Note: the PDK is modified. The flow below ran on ASAP7 with modified .lib files, in which the cells' delays, pin capacitances and power were randomly rescaled. The results are therefore not those of the original ASAP7. The other PDK files (.lef, .gds, wire RC) are unchanged.

**config.mk**
```make
export PLATFORM = asap7
export DESIGN_NAME = encoder_4_to_2_seq
export DESIGN_NICKNAME = d
export VERILOG_FILES = /design/src/rtl/encoder_4_to_2_seq.sv
export SDC_FILE = /design/constraint.sdc
export NUM_CORES = 1
export LEC_CHECK = 0
export ABC_CLOCK_PERIOD_IN_PS = 590
export BUFFER_PORTS_ARGS = -buffer_cell BUFx4_ASAP7_75t_R
export CORE_AREA = 1 1 5.1 5.3
export CORNER = TC
export CTS_CLUSTER_SIZE = 25
export DETAILED_ROUTE_END_ITERATION = 10
export DIE_AREA = 0 0 6.1 6.3
export SYNTH_ARGS = -nofsm -noshare
export SYNTH_HDL_FRONTEND = slang
export SYNTH_SLANG_ARGS = --single-unit
export TC_NLDM_LIB_FILES = /design/modified/asap7sc7p5t_AO_RVT_TT_nldm_211120.lib /design/modified/asap7sc7p5t_INVBUF_RVT_TT_nldm_220122.lib /design/modified/asap7sc7p5t_OA_RVT_TT_nldm_211120.lib /design/modified/asap7sc7p5t_SIMPLE_RVT_TT_nldm_211120.lib /design/modified/asap7sc7p5t_SEQ_RVT_TT_nldm_220123.lib
```
**constraint.sdc**
```tcl
# times in ps, capacitances in fF
create_clock -name CLK -period 590 [get_ports CLK]
set_input_delay 88.5 -clock CLK [delete_from_list [all_inputs] [get_ports CLK]]
set_output_delay 88.5 -clock CLK [all_outputs]
set_load 1 [all_outputs]
```
**src/rtl/encoder_4_to_2_seq.sv**
```systemverilog
// Registered 4-to-2 priority encoder: requests are latched into a pending
// register and presented one code at a time on a valid/acknowledge handshake.
module encoder_4_to_2_seq #(
  parameter bit HIGH_FIRST = 1'b1
) (
  input  logic CLK,
  input  logic RST,
  input  logic EN,
  input  logic D0,
  input  logic D1,
  input  logic D2,
  input  logic D3,
  input  logic ACK,
  output logic A0,
  output logic A1,
  output logic V,
  output logic ANY,
  output logic state_dbg
);

  // Handshake: the code on A1A0 is valid while V=1 and stays frozen until the
  // consumer samples ACK=1 on a rising edge; that edge retires the code and V
  // drops for one cycle before the next code can be presented.

  typedef enum logic {IDLE = 1'b0, VALID = 1'b1} state_t;

  state_t     state;
  logic [3:0] pending;
  logic [3:0] req;
  logic [3:0] set_mask;
  logic [3:0] clr_mask;
  logic [3:0] pending_next;
  logic [1:0] code;
  logic [1:0] next_code;

  function automatic logic [1:0] pick(input logic [3:0] p);
    logic [1:0] idx;
    idx = 2'd0;
    if (HIGH_FIRST) begin
      if (p[3])      idx = 2'd3;
      else if (p[2]) idx = 2'd2;
      else if (p[1]) idx = 2'd1;
      else           idx = 2'd0;
    end else begin
      if (p[0])      idx = 2'd0;
      else if (p[1]) idx = 2'd1;
      else if (p[2]) idx = 2'd2;
      else           idx = 2'd3;
    end
    return idx;
  endfunction

  assign req = {D3, D2, D1, D0};

  // A new request on the bit being acknowledged survives: set beats clear.
  always_comb begin
    set_mask     = EN ? req : 4'b0000;
    clr_mask     = 4'b0000;
    if (state == VALID && ACK) clr_mask = 4'b0001 << code;
    pending_next = (pending & ~clr_mask) | set_mask;
    next_code    = pick(pending);
  end

  always_ff @(posedge CLK) begin
    if (RST) begin
      state   <= IDLE;
      pending <= 4'b0000;
      code    <= 2'b00;
      V       <= 1'b0;
      ANY     <= 1'b0;
    end else begin
      pending <= pending_next;
      ANY     <= |pending_next;
      case (state)
        IDLE: begin
          if (pending != 4'b0000) begin
            code  <= next_code;
            V     <= 1'b1;
            state <= VALID;
          end
        end
        VALID: begin
          if (ACK) begin
            V     <= 1'b0;
            state <= IDLE;
          end
        end
        default: begin
          V     <= 1'b0;
          state <= IDLE;
        end
      endcase
    end
  end

  assign A1        = code[1];
  assign A0        = code[0];
  assign state_dbg = (state == VALID);

endmodule

```
**asap7_excerpts/config.mk**
```make
# Some lines of asap7/config.mk
# A value set with ?= is a default, which the design's own settings replace.
export DONT_USE_CELLS          = *x1p*_ASAP7* *xp*_ASAP7*
export DONT_USE_CELLS          += SDF* ICG*
export PLACE_DENSITY ?= 0.60
export MIN_ROUTING_LAYER       ?= M2
export MIN_CLK_ROUTING_LAYER   ?= M4
export MAX_ROUTING_LAYER       ?= M7
```
**asap7_excerpts/tech.lef**
```lef
# Some lines of asap7/lef/asap7_tech_1x_201209.lef
LAYER M2
  TYPE ROUTING ;
  DIRECTION HORIZONTAL ;
  WIDTH 0.018 ;
  PITCH 0.045 0.036 ;
END M2
LAYER M3
  TYPE ROUTING ;
  DIRECTION VERTICAL ;
  PITCH 0.036 ;
  WIDTH 0.018 ;
END M3
LAYER M4
  TYPE ROUTING ;
  DIRECTION HORIZONTAL ;
  PITCH 0.048 ;
  WIDTH 0.024 ;
END M4
LAYER M5
  TYPE ROUTING ;
  DIRECTION VERTICAL ;
  PITCH 0.048 ;
  WIDTH 0.024 ;
END M5
LAYER M6
  TYPE ROUTING ;
  DIRECTION HORIZONTAL ;
  PITCH 0.064 ;
  WIDTH 0.032 ;
END M6
LAYER M7
  TYPE ROUTING ;
  DIRECTION VERTICAL ;
  PITCH 0.064 ;
  WIDTH 0.032 ;
  TYPE ROUTING ;
  DIRECTION VERTICAL ;
END M7
# Some lines of asap7/lef/asap7sc7p5t_28_R_1x_220121a.lef
SITE asap7sc7p5t
  CLASS CORE ;
  SIZE 0.054 BY 0.270 ;
END asap7sc7p5t
```
**asap7_excerpts/setRC.tcl**
```tcl
# Some lines of asap7/setRC.tcl
# kohm/um and fF/um, for estimates until the routed wires are extracted.
set_layer_rc -layer M2 -resistance 4.62311E-02 -capacitance 1.84542E-01
set_layer_rc -layer M3 -resistance 3.63251E-02 -capacitance 1.53955E-01
set_layer_rc -layer M4 -resistance 2.03083E-02 -capacitance 1.89434E-01
set_layer_rc -layer M5 -resistance 1.93005E-02 -capacitance 1.71593E-01
set_layer_rc -layer M6 -resistance 1.18619E-02 -capacitance 1.76146E-01
set_layer_rc -layer M7 -resistance 1.25311E-02 -capacitance 1.47030E-01
set_wire_rc -signal -resistance 3.23151E-02 -capacitance 1.73323E-01
set_wire_rc -clock -resistance 5.13971E-02 -capacitance 1.44549E-01
```
**asap7_excerpts/modified/cells.lib**
```liberty
/* modified .lib: these are not the original PDK's values */
/* Excerpt of the modified library that the flow read. Cells: for some kinds of gate, the type with
   the most instances after synthesis of run 1. Some cells of the worst setup path after synthesis
   of run 1 are included. Some of that path's arcs have their delay table, with only the index
   points near the path's slews and loads. Further tables are examples, with their first few index
   points only. All files have the units and conditions of the first. Other cells, attributes and
   tables are omitted. */
/* /design/modified/asap7sc7p5t_AO_RVT_TT_nldm_211120.lib (modified) */
library (asap7sc7p5t_AO_RVT_TT_nldm_211120) {
  delay_model : table_lookup;
  capacitive_load_unit (1,ff);
  leakage_power_unit : "1pW";
  time_unit : "1ps";
  voltage_unit : "1V";
  nom_voltage : 0.7;
  lu_table_template (delay_template_7x7_x1) {
    variable_1 : input_net_transition;
    variable_2 : total_output_net_capacitance;
  }
  cell (AO21x1_ASAP7_75t_R) {
    area : 0.08748;
    leakage_power () {
      value : 121.333;
    }
    pin (Y) {
      direction : output;
      function : "(A1 * A2) + (B)";
      max_capacitance : 46.08;
      timing () {
        related_pin : "A1";
        timing_sense : positive_unate;
        timing_type : combinational;
        cell_rise (delay_template_7x7_x1) {
          index_1 ("5, 10, 20");
          index_2 ("0.72, 1.44");
          values ( \
            "18.0065, 21.5407", \
            "19.203, 22.7355", \
            "21.4007, 24.937" \
          );
        }
      }
    }
    pin (A1) {
      direction : input;
      capacitance : 0.578266;
    }
    pin (A2) {
      direction : input;
      capacitance : 0.592821;
    }
    pin (B) {
      direction : input;
      capacitance : 0.593566;
    }
  }
}
/* /design/modified/asap7sc7p5t_INVBUF_RVT_TT_nldm_220122.lib (modified) */
library (asap7sc7p5t_INVBUF_RVT_TT_nldm_211120) {
  lu_table_template (delay_template_7x7_x1) {
    variable_1 : input_net_transition;
    variable_2 : total_output_net_capacitance;
  }
  power_lut_template (power_template_7x7_x1) {
    variable_1 : input_transition_time;
    variable_2 : total_output_net_capacitance;
  }
  cell (BUFx4f_ASAP7_75t_R) {
    area : 0.11664;
    leakage_power () {
      value : 392.907;
    }
    pin (Y) {
      direction : output;
      function : "A";
      max_capacitance : 184.32;
      timing () {
        related_pin : "A";
        timing_sense : positive_unate;
        timing_type : combinational;
        cell_rise (delay_template_7x7_x1) {
          index_1 ("5, 10");
          index_2 ("2.88, 5.76");
          values ( \
            "21.5517, 25.8333", \
            "23.7642, 28.1214" \
          );
        }
      }
    }
    pin (A) {
      direction : input;
      capacitance : 1.21507;
    }
  }
  cell (INVx1_ASAP7_75t_R) {
    area : 0.04374;
    leakage_power () {
      value : 54.2283;
    }
    pin (Y) {
      direction : output;
      function : "!A";
      max_capacitance : 46.08;
      timing () {
        related_pin : "A";
        timing_sense : negative_unate;
        timing_type : combinational;
        cell_rise (delay_template_7x7_x1) {
          index_1 ("5, 10");
          index_2 ("0.72, 1.44");
          values ( \
            "5.80201, 8.26665", \
            "7.30746, 9.75736" \
          );
        }
      }
      internal_power () {
        related_pin : "A";
        rise_power (power_template_7x7_x1) {
          index_1 ("5, 10");
          index_2 ("0.72, 1.44");
          values ( \
            "0.161696, 0.165927", \
            "0.154595, 0.158587" \
          );
        }
      }
    }
    pin (A) {
      direction : input;
      capacitance : 0.756312;
    }
  }
}
/* /design/modified/asap7sc7p5t_OA_RVT_TT_nldm_211120.lib (modified) */
library (asap7sc7p5t_OA_RVT_TT_nldm_211120) {
  lu_table_template (delay_template_7x7_x1) {
    variable_1 : input_net_transition;
    variable_2 : total_output_net_capacitance;
  }
  power_lut_template (power_template_7x7_x1) {
    variable_1 : input_transition_time;
    variable_2 : total_output_net_capacitance;
  }
  cell (OA21x2_ASAP7_75t_R) {
    area : 0.10206;
    leakage_power () {
      value : 167.153;
    }
    pin (Y) {
      direction : output;
      function : "(A1 * B) + (A2 * B)";
      max_capacitance : 92.16;
      timing () {
        related_pin : "A2";
        timing_sense : positive_unate;
        timing_type : combinational;
        cell_fall (delay_template_7x7_x1) {
          index_1 ("20, 40, 80");
          index_2 ("1.44, 2.88");
          values ( \
            "43.5256, 48.859", \
            "52.7943, 58.1584", \
            "66.1108, 71.8051" \
          );
        }
      }
      internal_power () {
        related_pin : "B";
        when : "(!A1 * A2)";
        rise_power (power_template_7x7_x1) {
          index_1 ("5, 10");
          index_2 ("1.44, 2.88");
          values ( \
            "0.219689, 0.230305", \
            "0.215005, 0.225302" \
          );
        }
      }
    }
    pin (A1) {
      direction : input;
      capacitance : 0.73773;
    }
    pin (A2) {
      direction : input;
      capacitance : 0.777905;
    }
    pin (B) {
      direction : input;
      capacitance : 0.76163;
    }
  }
}
/* /design/modified/asap7sc7p5t_SIMPLE_RVT_TT_nldm_211120.lib (modified) */
library (asap7sc7p5t_SIMPLE_RVT_TT_nldm_211120) {
  lu_table_template (delay_template_7x7_x1) {
    variable_1 : input_net_transition;
    variable_2 : total_output_net_capacitance;
  }
  cell (AND2x2_ASAP7_75t_R) {
    area : 0.08748;
    leakage_power () {
      value : 161.769;
    }
    pin (Y) {
      direction : output;
      function : "(A * B)";
      max_capacitance : 92.16;
    }
    pin (A) {
      direction : input;
      capacitance : 0.729822;
    }
    pin (B) {
      direction : input;
      capacitance : 0.794746;
    }
  }
  cell (AND4x2_ASAP7_75t_R) {
    area : 0.11664;
    pin (Y) {
      direction : output;
      function : "(A * B * C * D)";
      max_capacitance : 92.16;
      timing () {
        related_pin : "C";
        timing_sense : positive_unate;
        timing_type : combinational;
        cell_rise (delay_template_7x7_x1) {
          index_1 ("40, 80, 160");
          index_2 ("2.88, 5.76");
          values ( \
            "58.1687, 67.7109", \
            "65.6194, 75.4686", \
            "77.5136, 87.5225" \
          );
        }
      }
    }
    pin (A) {
      direction : input;
      capacitance : 0.897094;
    }
    pin (B) {
      direction : input;
      capacitance : 0.832244;
    }
    pin (C) {
      direction : input;
      capacitance : 0.828511;
    }
    pin (D) {
      direction : input;
      capacitance : 0.854382;
    }
  }
  cell (NAND2x1_ASAP7_75t_R) {
    area : 0.08748;
    leakage_power () {
      value : 133.204;
    }
    pin (Y) {
      direction : output;
      function : "(!A) + (!B)";
      max_capacitance : 46.08;
      timing () {
        related_pin : "A";
        timing_sense : negative_unate;
        timing_type : combinational;
        cell_rise (delay_template_7x7_x1) {
          index_1 ("5, 10, 20");
          index_2 ("0.72, 1.44, 2.88");
          values ( \
            "10.0658, 12.9411, 18.5491", \
            "11.7297, 14.6994, 20.2887", \
            "15.2782, 18.1919, 23.8505" \
          );
        }
      }
    }
    pin (A) {
      direction : input;
      capacitance : 1.25753;
    }
    pin (B) {
      direction : input;
      capacitance : 1.25772;
    }
  }
  cell (NOR2x1_ASAP7_75t_R) {
    area : 0.08748;
    leakage_power () {
      value : 105.04;
    }
    pin (Y) {
      direction : output;
      function : "(!A * !B)";
      max_capacitance : 46.08;
      timing () {
        related_pin : "B";
        timing_sense : negative_unate;
        timing_type : combinational;
        cell_rise (delay_template_7x7_x1) {
          index_1 ("5, 10, 20");
          index_2 ("0.72, 1.44, 2.88");
          values ( \
            "11.2613, 15.2932, 23.1087", \
            "13.3074, 17.4393, 25.1702", \
            "16.8207, 21.6805, 29.6235" \
          );
        }
        cell_fall (delay_template_7x7_x1) {
          index_1 ("20, 40");
          index_2 ("1.44, 2.88");
          values ( \
            "20.3227, 27.2178", \
            "26.8169, 35.8999" \
          );
        }
      }
    }
    pin (A) {
      direction : input;
      capacitance : 1.43194;
    }
    pin (B) {
      direction : input;
      capacitance : 1.45457;
    }
  }
  cell (OR4x1_ASAP7_75t_R) {
    area : 0.10206;
    leakage_power () {
      value : 95.9331;
    }
    pin (Y) {
      direction : output;
      function : "(A) + (B) + (C) + (D)";
      max_capacitance : 46.08;
      timing () {
        related_pin : "A";
        timing_sense : positive_unate;
        timing_type : combinational;
        cell_rise (delay_template_7x7_x1) {
          index_1 ("5, 10");
          index_2 ("0.72, 1.44");
          values ( \
            "13.9014, 17.0591", \
            "15.6471, 18.7899" \
          );
        }
      }
    }
    pin (A) {
      direction : input;
      capacitance : 0.751181;
    }
    pin (B) {
      direction : input;
      capacitance : 0.695337;
    }
    pin (C) {
      direction : input;
      capacitance : 0.690199;
    }
    pin (D) {
      direction : input;
      capacitance : 0.714712;
    }
  }
}
/* /design/modified/asap7sc7p5t_SEQ_RVT_TT_nldm_220123.lib (modified) */
library (asap7sc7p5t_SEQ_RVT_TT_nldm_220123) {
  lu_table_template (delay_template_7x7) {
    variable_1 : input_net_transition;
    variable_2 : total_output_net_capacitance;
  }
  power_lut_template (passive_power_template_7x1) {
    variable_1 : input_transition_time;
  }
  cell (DFFHQNx1_ASAP7_75t_R) {
    area : 0.2916;
    leakage_power () {
      value : 273.387;
    }
    pin (QN) {
      direction : output;
      function : "IQN";
      max_capacitance : 46.08;
      timing () {
        related_pin : "CLK";
        timing_sense : non_unate;
        timing_type : rising_edge;
        cell_rise (delay_template_7x7) {
          index_1 ("5, 10");
          index_2 ("0.72, 1.44, 2.88");
          values ( \
            "66.5776, 73.4971, 84.7668", \
            "69.028, 75.9554, 87.2275" \
          );
        }
      }
    }
    pin (CLK) {
      direction : input;
      capacitance : 0.512715;
      internal_power () {
        when : "(!D * !QN)";
        fall_power (passive_power_template_7x1) {
          index_1 ("5, 10");
          values ( \
            "0.711558, 0.707302" \
          );
        }
      }
    }
    pin (D) {
      direction : input;
      capacitance : 0.603528;
    }
    ff (IQN,IQNN) {
      clocked_on : "CLK";
      next_state : "!D";
    }
  }
}
```
# results with the modified .lib
== After elaboration in Yosys (flattened, before gate mapping) ==
Index checks and enable logic that the tools add are counted.
W data, S select, Z words.
Storage, ports and cells
  register bits after elaboration: 9
Operators by class
  multiplexer cells: 11
  reduce and logical (&&, ||, !) cells: 5
  shift-type cells: 1
  bitwise logic cells: 4
  equal/unequal tests: 2
Operators with widths (count)
  $mux W4: 2
  $mux W1: 5
  $and A4 B4 Y4: 1
  $mux W2: 2
  $ne A2 B2 Y1 const B: 2
  $not A4 Y4: 1
  $or A4 B4 Y4: 1
  $pmux W1 S2: 2
  $reduce_and A2 Y1: 2
  $reduce_bool A4 Y1: 1
  $reduce_or A4 Y1: 1
  $shl A1 B2 Y4 const A: 1
  $logic_and A1 B1 Y1: 1
  $not A1 Y1: 1

== Logic depth before layout (Yosys ltp) ==
Gate-level depths: netlist of run 1.
  depth after elaboration: 6
  gate-level depth with buffers: 5

== Least setup slack after synthesis of run 1 ==
Ideal clock, no wire load.
  path kind: register to register
  from: reg pending[2]
  to: reg code[1]
  cell stages (with the launch flop): 5
  arrival time: 231.7 ps
  setup time: 30.3 ps
  data required time: 559.7 ps
  setup slack: 327.9 ps
  path buffers: 0
  cells stage by stage: DFFHQNx1 AND4x2 NOR2x1 OA21x2 NOR2x1
Between the ends
  cells in the longest elaborated chain, start to end: 2
  elaborated cells on any way between the ends: 4
  those cells by class: mux: 2; reduce/logical: 2
Ends and longest elaborated chain
  from (decl): line 28  | logic [3:0] pending;
  from (signal assigned): line 72  | pending <= pending_next;
  $reduce_bool A4 Y1 / $mux W2 (equally long branches): line 76, 41
  $reduce_and A2 Y1 (no line) / $mux W2 (equally long branches)
  to (signal assigned): line 77  | code <= next_code;
  to (decl): line 33  | logic [1:0] code;
Parallel ways exist; a longest one is shown, timed or not.
A chain may end at the register's enable or synchronous reset.

== Final worst setup path of run 1 ==
  from: reg state (netlist: state_dbg)
  to: out state_dbg
RTL lines
  from (decl): line 27  | state_t state;
  from (signal assigned): line 66  | state <= IDLE;
  from (signal assigned): line 79  | state <= VALID;
  from (signal assigned): line 85  | state <= IDLE;
  to (decl): line 18  | output logic state_dbg
No word-level cell between the ends.

== The excerpt's cells in the synthesized netlist of run 1 ==
Cells by type
  INVx1: count 10, area 0.437 um2
  DFFHQNx1: count 9, area 2.624 um2
  OA21x2: count 4, area 0.408 um2
  AND2x2: count 4, area 0.350 um2
  AO21x1: count 4, area 0.350 um2
  OR4x1: count 3, area 0.306 um2
  NOR2x1: count 3, area 0.262 um2
  AND4x2: count 1, area 0.117 um2
  BUFx4f: count 1, area 0.117 um2
  NAND2x1: count 1, area 0.087 um2
  other types (7): count 10, area 1.385 um2
  total: count 50, area 6.444 um2

== Cell delays on the worst setup path before layout of run 1 ==
Ideal clock, no wire load.
Launch
  path kind: register to register
  clock arrival at the launching flip-flop: 0.0 ps
Arc by arc
  DFFHQNx1: arc CLK->QN, transitions rise->rise, input transition 0.0 ps, load 2.76 fF, cell delay 81.3 ps
  AND4x2: arc C->Y, transitions rise->rise, input transition 51.3 ps, load 3.73 fF, cell delay 63.1 ps
  NOR2x1: arc B->Y, transitions rise->fall, input transition 34.4 ps, load 1.47 fF, cell delay 25.2 ps
  OA21x2: arc A2->Y, transitions fall->fall, input transition 25.8 ps, load 1.45 fF, cell delay 46.3 ps
  NOR2x1: arc B->Y, transitions fall->rise, input transition 19.4 ps, load 0.60 fF, cell delay 15.8 ps
At the end point
  arrival time: 231.7 ps
  data required time: 559.7 ps
  setup slack: 327.9 ps

# results with the modified .lib
==> results of run 1 <==
[cell usage after synthesis]
cell	count
AO22x1	2
OR2x2	1
OR3x1	1
BUFx4f	1
INVx1	10
NAND2x1	1
AND4x2	1
DFFHQNx1	9
OA31x2	3
OA21x2	4
AO21x1	4
OA211x2	1
AND2x2	4
OR4x1	3
NOR2x1	3
INVx2	1
AOI21x1	1
[cell type report]
type                            count  area (um^2)  area share (%)
Clock buffer                        4       0.2916           3.344
Inverter                           11       0.4957           5.686
Multi-Input combinational cell     29        3.208           36.79
Sequential cell                     9        2.624           30.10
Tap cell                           30       0.8748           10.03
Timing Repair Buffer               12        1.225           14.05
[routing by layer]
metal	up-vias	wire [um]	share of wire [%]
M7	-	0	0
M6	0	0	0
M5	0	7	6.3
M4	13	13	12
M3	28	47	42
M2	232	42	38
M1	197	-	-
[worst register-to-register path, stage by stage, from the launching register on]
cell and delay (ps):
DFFHQNx1 118, OA31x2 83, OR4x1 25, OA31x2 41
[placed cells by master (no fill, tap or decap)]
cell      count
NOR2x1        3
INVx1        10
AO22x1        2
AOI21x1       1
OR3x1         1
OA31x2        3
AND4x2        1
BUFx4        12
AO21x1        4
INVx2         1
OR4x1         3
AND2x2        4
DFFHQNx1      9
OA211x2       1
NAND2x1       1
BUFx2         4
OR2x2         1
OA21x2        4
[power groups by stage]
stage               clock (uW)  sequential (uW)  combinational (uW)
CTS                       17.8             27.4                16.0
floorplan                    0             27.5                11.3
global route              18.8             27.6                16.5
global placement             0             28.3                16.0
finish                    17.7             27.4                15.9
detailed placement           0             28.3                16.0
[sequential cells by signal (all words and copies together) (netlist names)]
signal,flops
pending,4
code,2
ANY,1
V,1
state_dbg,1
[through the flow]
step | power, uW | hold WS (ps) | utilization [%] | setup WS (ps)
floorplan | 38.83 | 85.63 | - | 327.9
global placement | 44.32 | 106.2 | 51.38 | 299.9
detailed placement | 44.28 | 106.0 | 51.38 | 298.9
CTS | 61.24 | 61.34 | 53.16 | 254.8
global route | 62.90 | 57.98 | 53.16 | 245.4
finish | 60.98 | 61.64 | 53.16 | 256.0
[logic make-up after synthesis]
logic type | synth area share (%)
AO/OA/AOI/OAI | 29.64
AND/OR/NAND/NOR | 20.14
buffers and inverters | 9.502
flip-flops | 40.72
[path summary, 6_finish.rpt]
check | start | to | slack, ps | cells after the start
worst min-delay path | RST | code[1] | 62 | 2
worst max-delay path | state_dbg | state_dbg | 256 | 2
worst min register to register | state_dbg | state_dbg | 106 | 1
worst max register to register | state_dbg | ANY | 307 | 3
==> impl_metrics.toml, run 1 <==
[power]
peakVddDrop_mv = 1.710
power.leakage_uw = 0.008000
sw_frac_of_total_pct = 24.67
p_per_area_mw_per_mm2 = 6994
power_switching_uw = 15.04
p_int_uw = 45.93
pwr-share-clk_pct = 29.0
p_seq_share_pct = 44.9
combPwrFrac_pct = 26.0

[critical_path]
crit_buf_inv = 2
path_max_fanout = 6
crit_chain = "INVx2 -> BUFx4"
path_delay_family = "flip-flops"
cp_slowest_cell = "DFFHQNx1"
worstPathRequired_ps = 501
max_stage_delay_ps = 118
crit_arrival_ps = 245
end_kind = "output pin"
crit_type = "flop to output pin"
cp-start-kind = "flop"

[detailed_routing]
drtIter0Drc = 5
ant_nets = 0
vias = 470
drc = 0
firstDrtPassIters = 2
detail_route.wl_per_cell_um = 1.168
vias_per_cell = 4.947
wl_um = 111

[final_layout]
final_cells = 95
fillCellCount = 91
syn_to_final_growth_pct = 35.30
fin_area_um2 = 8.719
diodes = 0
drive_above_1_share_pct = 47.69
layout.nets = 74

[synthesis]
ys_ff_latch = 9
yosysUniqueCellTypes = 17
synth_top_area_share_pct = 40.72
mappedNetlistArea_um2 = 6.444
synthCells = 50
syn_nets = 58
avgSynthCellArea_um2 = 0.1289
yosys_warnings = 1
synth_largest_area_cell = "DFFHQNx1"
yosysSeqAreaShare_pct = 40.72
synth_area_leaders = "DFFHQNx1 (41%), OA31x2 (10%), INVx1 (6.8%)"

[grt]
grt_pass1_wl_um = 189
grt_util_m2_pct = 8.205
overflow = 0
grt_max_degree = 7
grt_usage_pct = 4.060
m4_usage_pct = 2.294
use_m3_pct = 6.509
grt_busiest_layer = "M2"
grt_pass1_vias = 481

[floorplan]
die-area_um2 = 38.43
die_x_um = 6.100
io_pins = 13
core_area_um2 = 16.40
num_rows = 15
die_y_um = 6.300
start_util_pct = 39.29

[clock_network]
clk_pin_slew_ps = 24
cts.root.buffer_cell = "BUFx2"
ctsHoldBuffers = 0
clock_latency_ps = 54
cts_resized = 0
h-tree-depth = 1
cts_tree = "done"
clock-sinks = 9
postCtsSetupRepairBufs = 0
cts_buffers = 3
cts_buffer_depth = 2

[hold_path]
hp-class = "input pin to flop"

[sta]
final-max-slew-violation-count = 0
fin_crit_sh_pct = 56.61
finClkSkew_ps = 3.903
fin_crit_ps = 334.0
tightest_slew_ps = 102.5
hold_viol = 0
finalSetupViolCount = 0
rsz0062_at_grt = "false"
max_slew_margin_pct = 67.98
fmax_mhz = 2994
tns_ps = 0

[status]
status = "finished clean"

[flow_run]
maxCapViolations = 0

[placed_design]
dpl_cell_area_um2 = 8.427
place_congestion = 0.4765
dp_hpwl_um = 91.40
portBuffers = 12
place_inst = 91
(Power assumes the default switching activity.)
==> inputs of run 2 (changes only) <==
--- a/config.mk
+++ b/config.mk
@@ -5,7 +5,7 @@
 export SDC_FILE = /design/constraint.sdc
 export NUM_CORES = 1
 export LEC_CHECK = 0
-export ABC_CLOCK_PERIOD_IN_PS = 590
+export ABC_CLOCK_PERIOD_IN_PS = 335
 export BUFFER_PORTS_ARGS = -buffer_cell BUFx4_ASAP7_75t_R
 export CORE_AREA = 1 1 5.1 5.3
 export CORNER = TC
==> constraint.sdc (replaced) <==
# times in ps, capacitances in fF
create_clock -name CLK -period 335 [get_ports CLK]
set_input_delay 50.25 -clock CLK [delete_from_list [all_inputs] [get_ports CLK]]
set_output_delay 50.25 -clock CLK [all_outputs]
set_load 1 [all_outputs]
# results with the modified .lib
==> impl_metrics.toml, run 2 (synthesized netlist as in run 1, its figures left out) <==
[hold_path]
hold_path_end = "code[1]"
hold_depth = 2
hold_start = "RST"
hp-class = "input pin to flop"

[sta]
final-max-slew-violation-count = 0
hold_viol = 0
tns_ps = 0
tightest_slew_ps = 101.2
fmax_mhz = 3373
rsz0062_at_grt = "false"
finalSetupViolCount = 0
whs_ps = 22.36
max_slew_margin_pct = 68.37
fin_crit_sh_pct = 88.50
fin_crit_ps = 296.5
finClkSkew_ps = 3.066

[grt]
grt_pass1_vias = 518
grt_usage_pct = 4.309
overflow = 0
grt_pass1_wl_um = 203
grt_max_degree = 7

[clock_network]
clk_pin_slew_ps = 25
cts_tree = "done"
postCtsSetupRepairBufs = 0
cts_resized = 0
cts.root.buffer_cell = "BUFx2"
clock-sinks = 9
cts_buffer_depth = 2
ctsHoldBuffers = 0
clock_latency_ps = 54
h-tree-depth = 1
cts_buffers = 3

[detailed_routing]
firstDrtPassIters = 2
drc = 0
vias_per_cell = 4.979
wl_um = 115
ant_nets = 0
drtIter0Drc = 8
detail_route.wl_per_cell_um = 1.211
vias = 473

[flow_run]
maxCapViolations = 0

[final_layout]
syn_to_final_growth_pct = 35.30
final_common_cell = "BUFx4"
layout.nets = 74
fin_area_um2 = 8.719
largest_reg_flops = 4
reg_top3 = "pending: 4 flops, code: 2 flops"
drive_above_1_share_pct = 47.69
fillCellCount = 93
layout_common_cells = "BUFx4 (12), INVx1 (10), DFFHQNx1 (9)"
largest_register = "pending"
diodes = 0

[critical_path]
crit_type = "flop to output pin"
r2r_end = "ANY"
r2r_cells = 3
path_max_fanout = 6
timing.rr.start = "state_dbg"
end_kind = "output pin"
crit_arrival_ps = 246
cp-start-kind = "flop"
reg2reg_slack_ps = 52
worstPathRequired_ps = 285

[status]
status = "finished clean"

[floorplan]
die_x_um = 6.100
die_y_um = 6.300
io_pins = 13
start_util_pct = 39.29
core_area_um2 = 16.40
die-area_um2 = 38.43
num_rows = 15

[placed_design]
dpl_cell_area_um2 = 8.427
place_congestion = 0.4766
dp_hpwl_um = 95.60
portBuffers = 12

[power]
pwr-share-clk_pct = 29.3
combPwrFrac_pct = 26.0
p_seq_share_pct = 44.7
sw_frac_of_total_pct = 25.02
p_per_area_mw_per_mm2 = 12370
power.leakage_uw = 0.008000
peakVddDrop_mv = 2.325
power_switching_uw = 26.99
power_uw = 107.9
p_int_uw = 80.89
==> run 2: cell counts in the layout (fill, tap and decap cells not counted) <==
No cell type changed its count.
==> run 2: cell type report <==
type                       count  area, um^2  share of cell area [%]
timing repair buffer          12       1.225                   14.05
clock buffer                   4      0.2916                   3.344
multi-input combinational     29       3.208                   36.79
sequential                     9       2.624                   30.10
inverter                      11      0.4957                   5.686
tap                           30      0.8748                   10.03
==> run 2: power groups by stage <==
| stage | combinational (uW) | sequential (uW) | clock [uW] |
|---|---|---|---|
| after detailed placement | 28.1 | 49.9 | 0 |
| final | 28.0 | 48.2 | 31.6 |
| after floorplan | 19.9 | 48.5 | 0 |
| after global placement | 28.1 | 49.9 | 0 |
| after global routing | 29.3 | 48.5 | 32.7 |
| after CTS | 28.2 | 48.3 | 31.6 |
==> run 2: through the flow <==
| step | util, % | setup slack [ps] | cells |
|---|---|---|---|
| 2_1_floorplan | - | 72.94 | 50 |
| 3_3_place_gp | 51.38 | 51.98 | 91 |
| 3_5_place_dp | 51.38 | 49.63 | 91 |
| 4_1_cts | 53.16 | 37.81 | 95 |
| 5_1_grt | 53.16 | 31.17 | 95 |
| 6_report | 53.16 | 38.52 | 95 |
==> run 2: worst max-delay path, stage by stage (launching register included) <==
cell	delay, ps
DFFHQNx1	118
INVx2	28
BUFx4	45
==> run 2: worst max-delay path by stage <==
stage / startpoint / slack, ps / cells past startpoint / end
6_report: state_dbg / 39 / 2 / state_dbg
5_1_grt: state_dbg / 31 / 2 / state_dbg
3_3_place_gp: state_dbg / 52 / 3 / ANY
2_1_floorplan: pending[2] / 73 / 4 / code[1]
3_5_place_dp: state_dbg / 50 / 3 / ANY
4_1_cts: state_dbg / 38 / 2 / state_dbg
==> run 2: routing by layer <==
layer	routed length (um)	global-route usage [%]
M6	0	0
M5	8	3.591
M2	46	8.905
M7	0	0
M3	51	7.079
M4	8	1.950
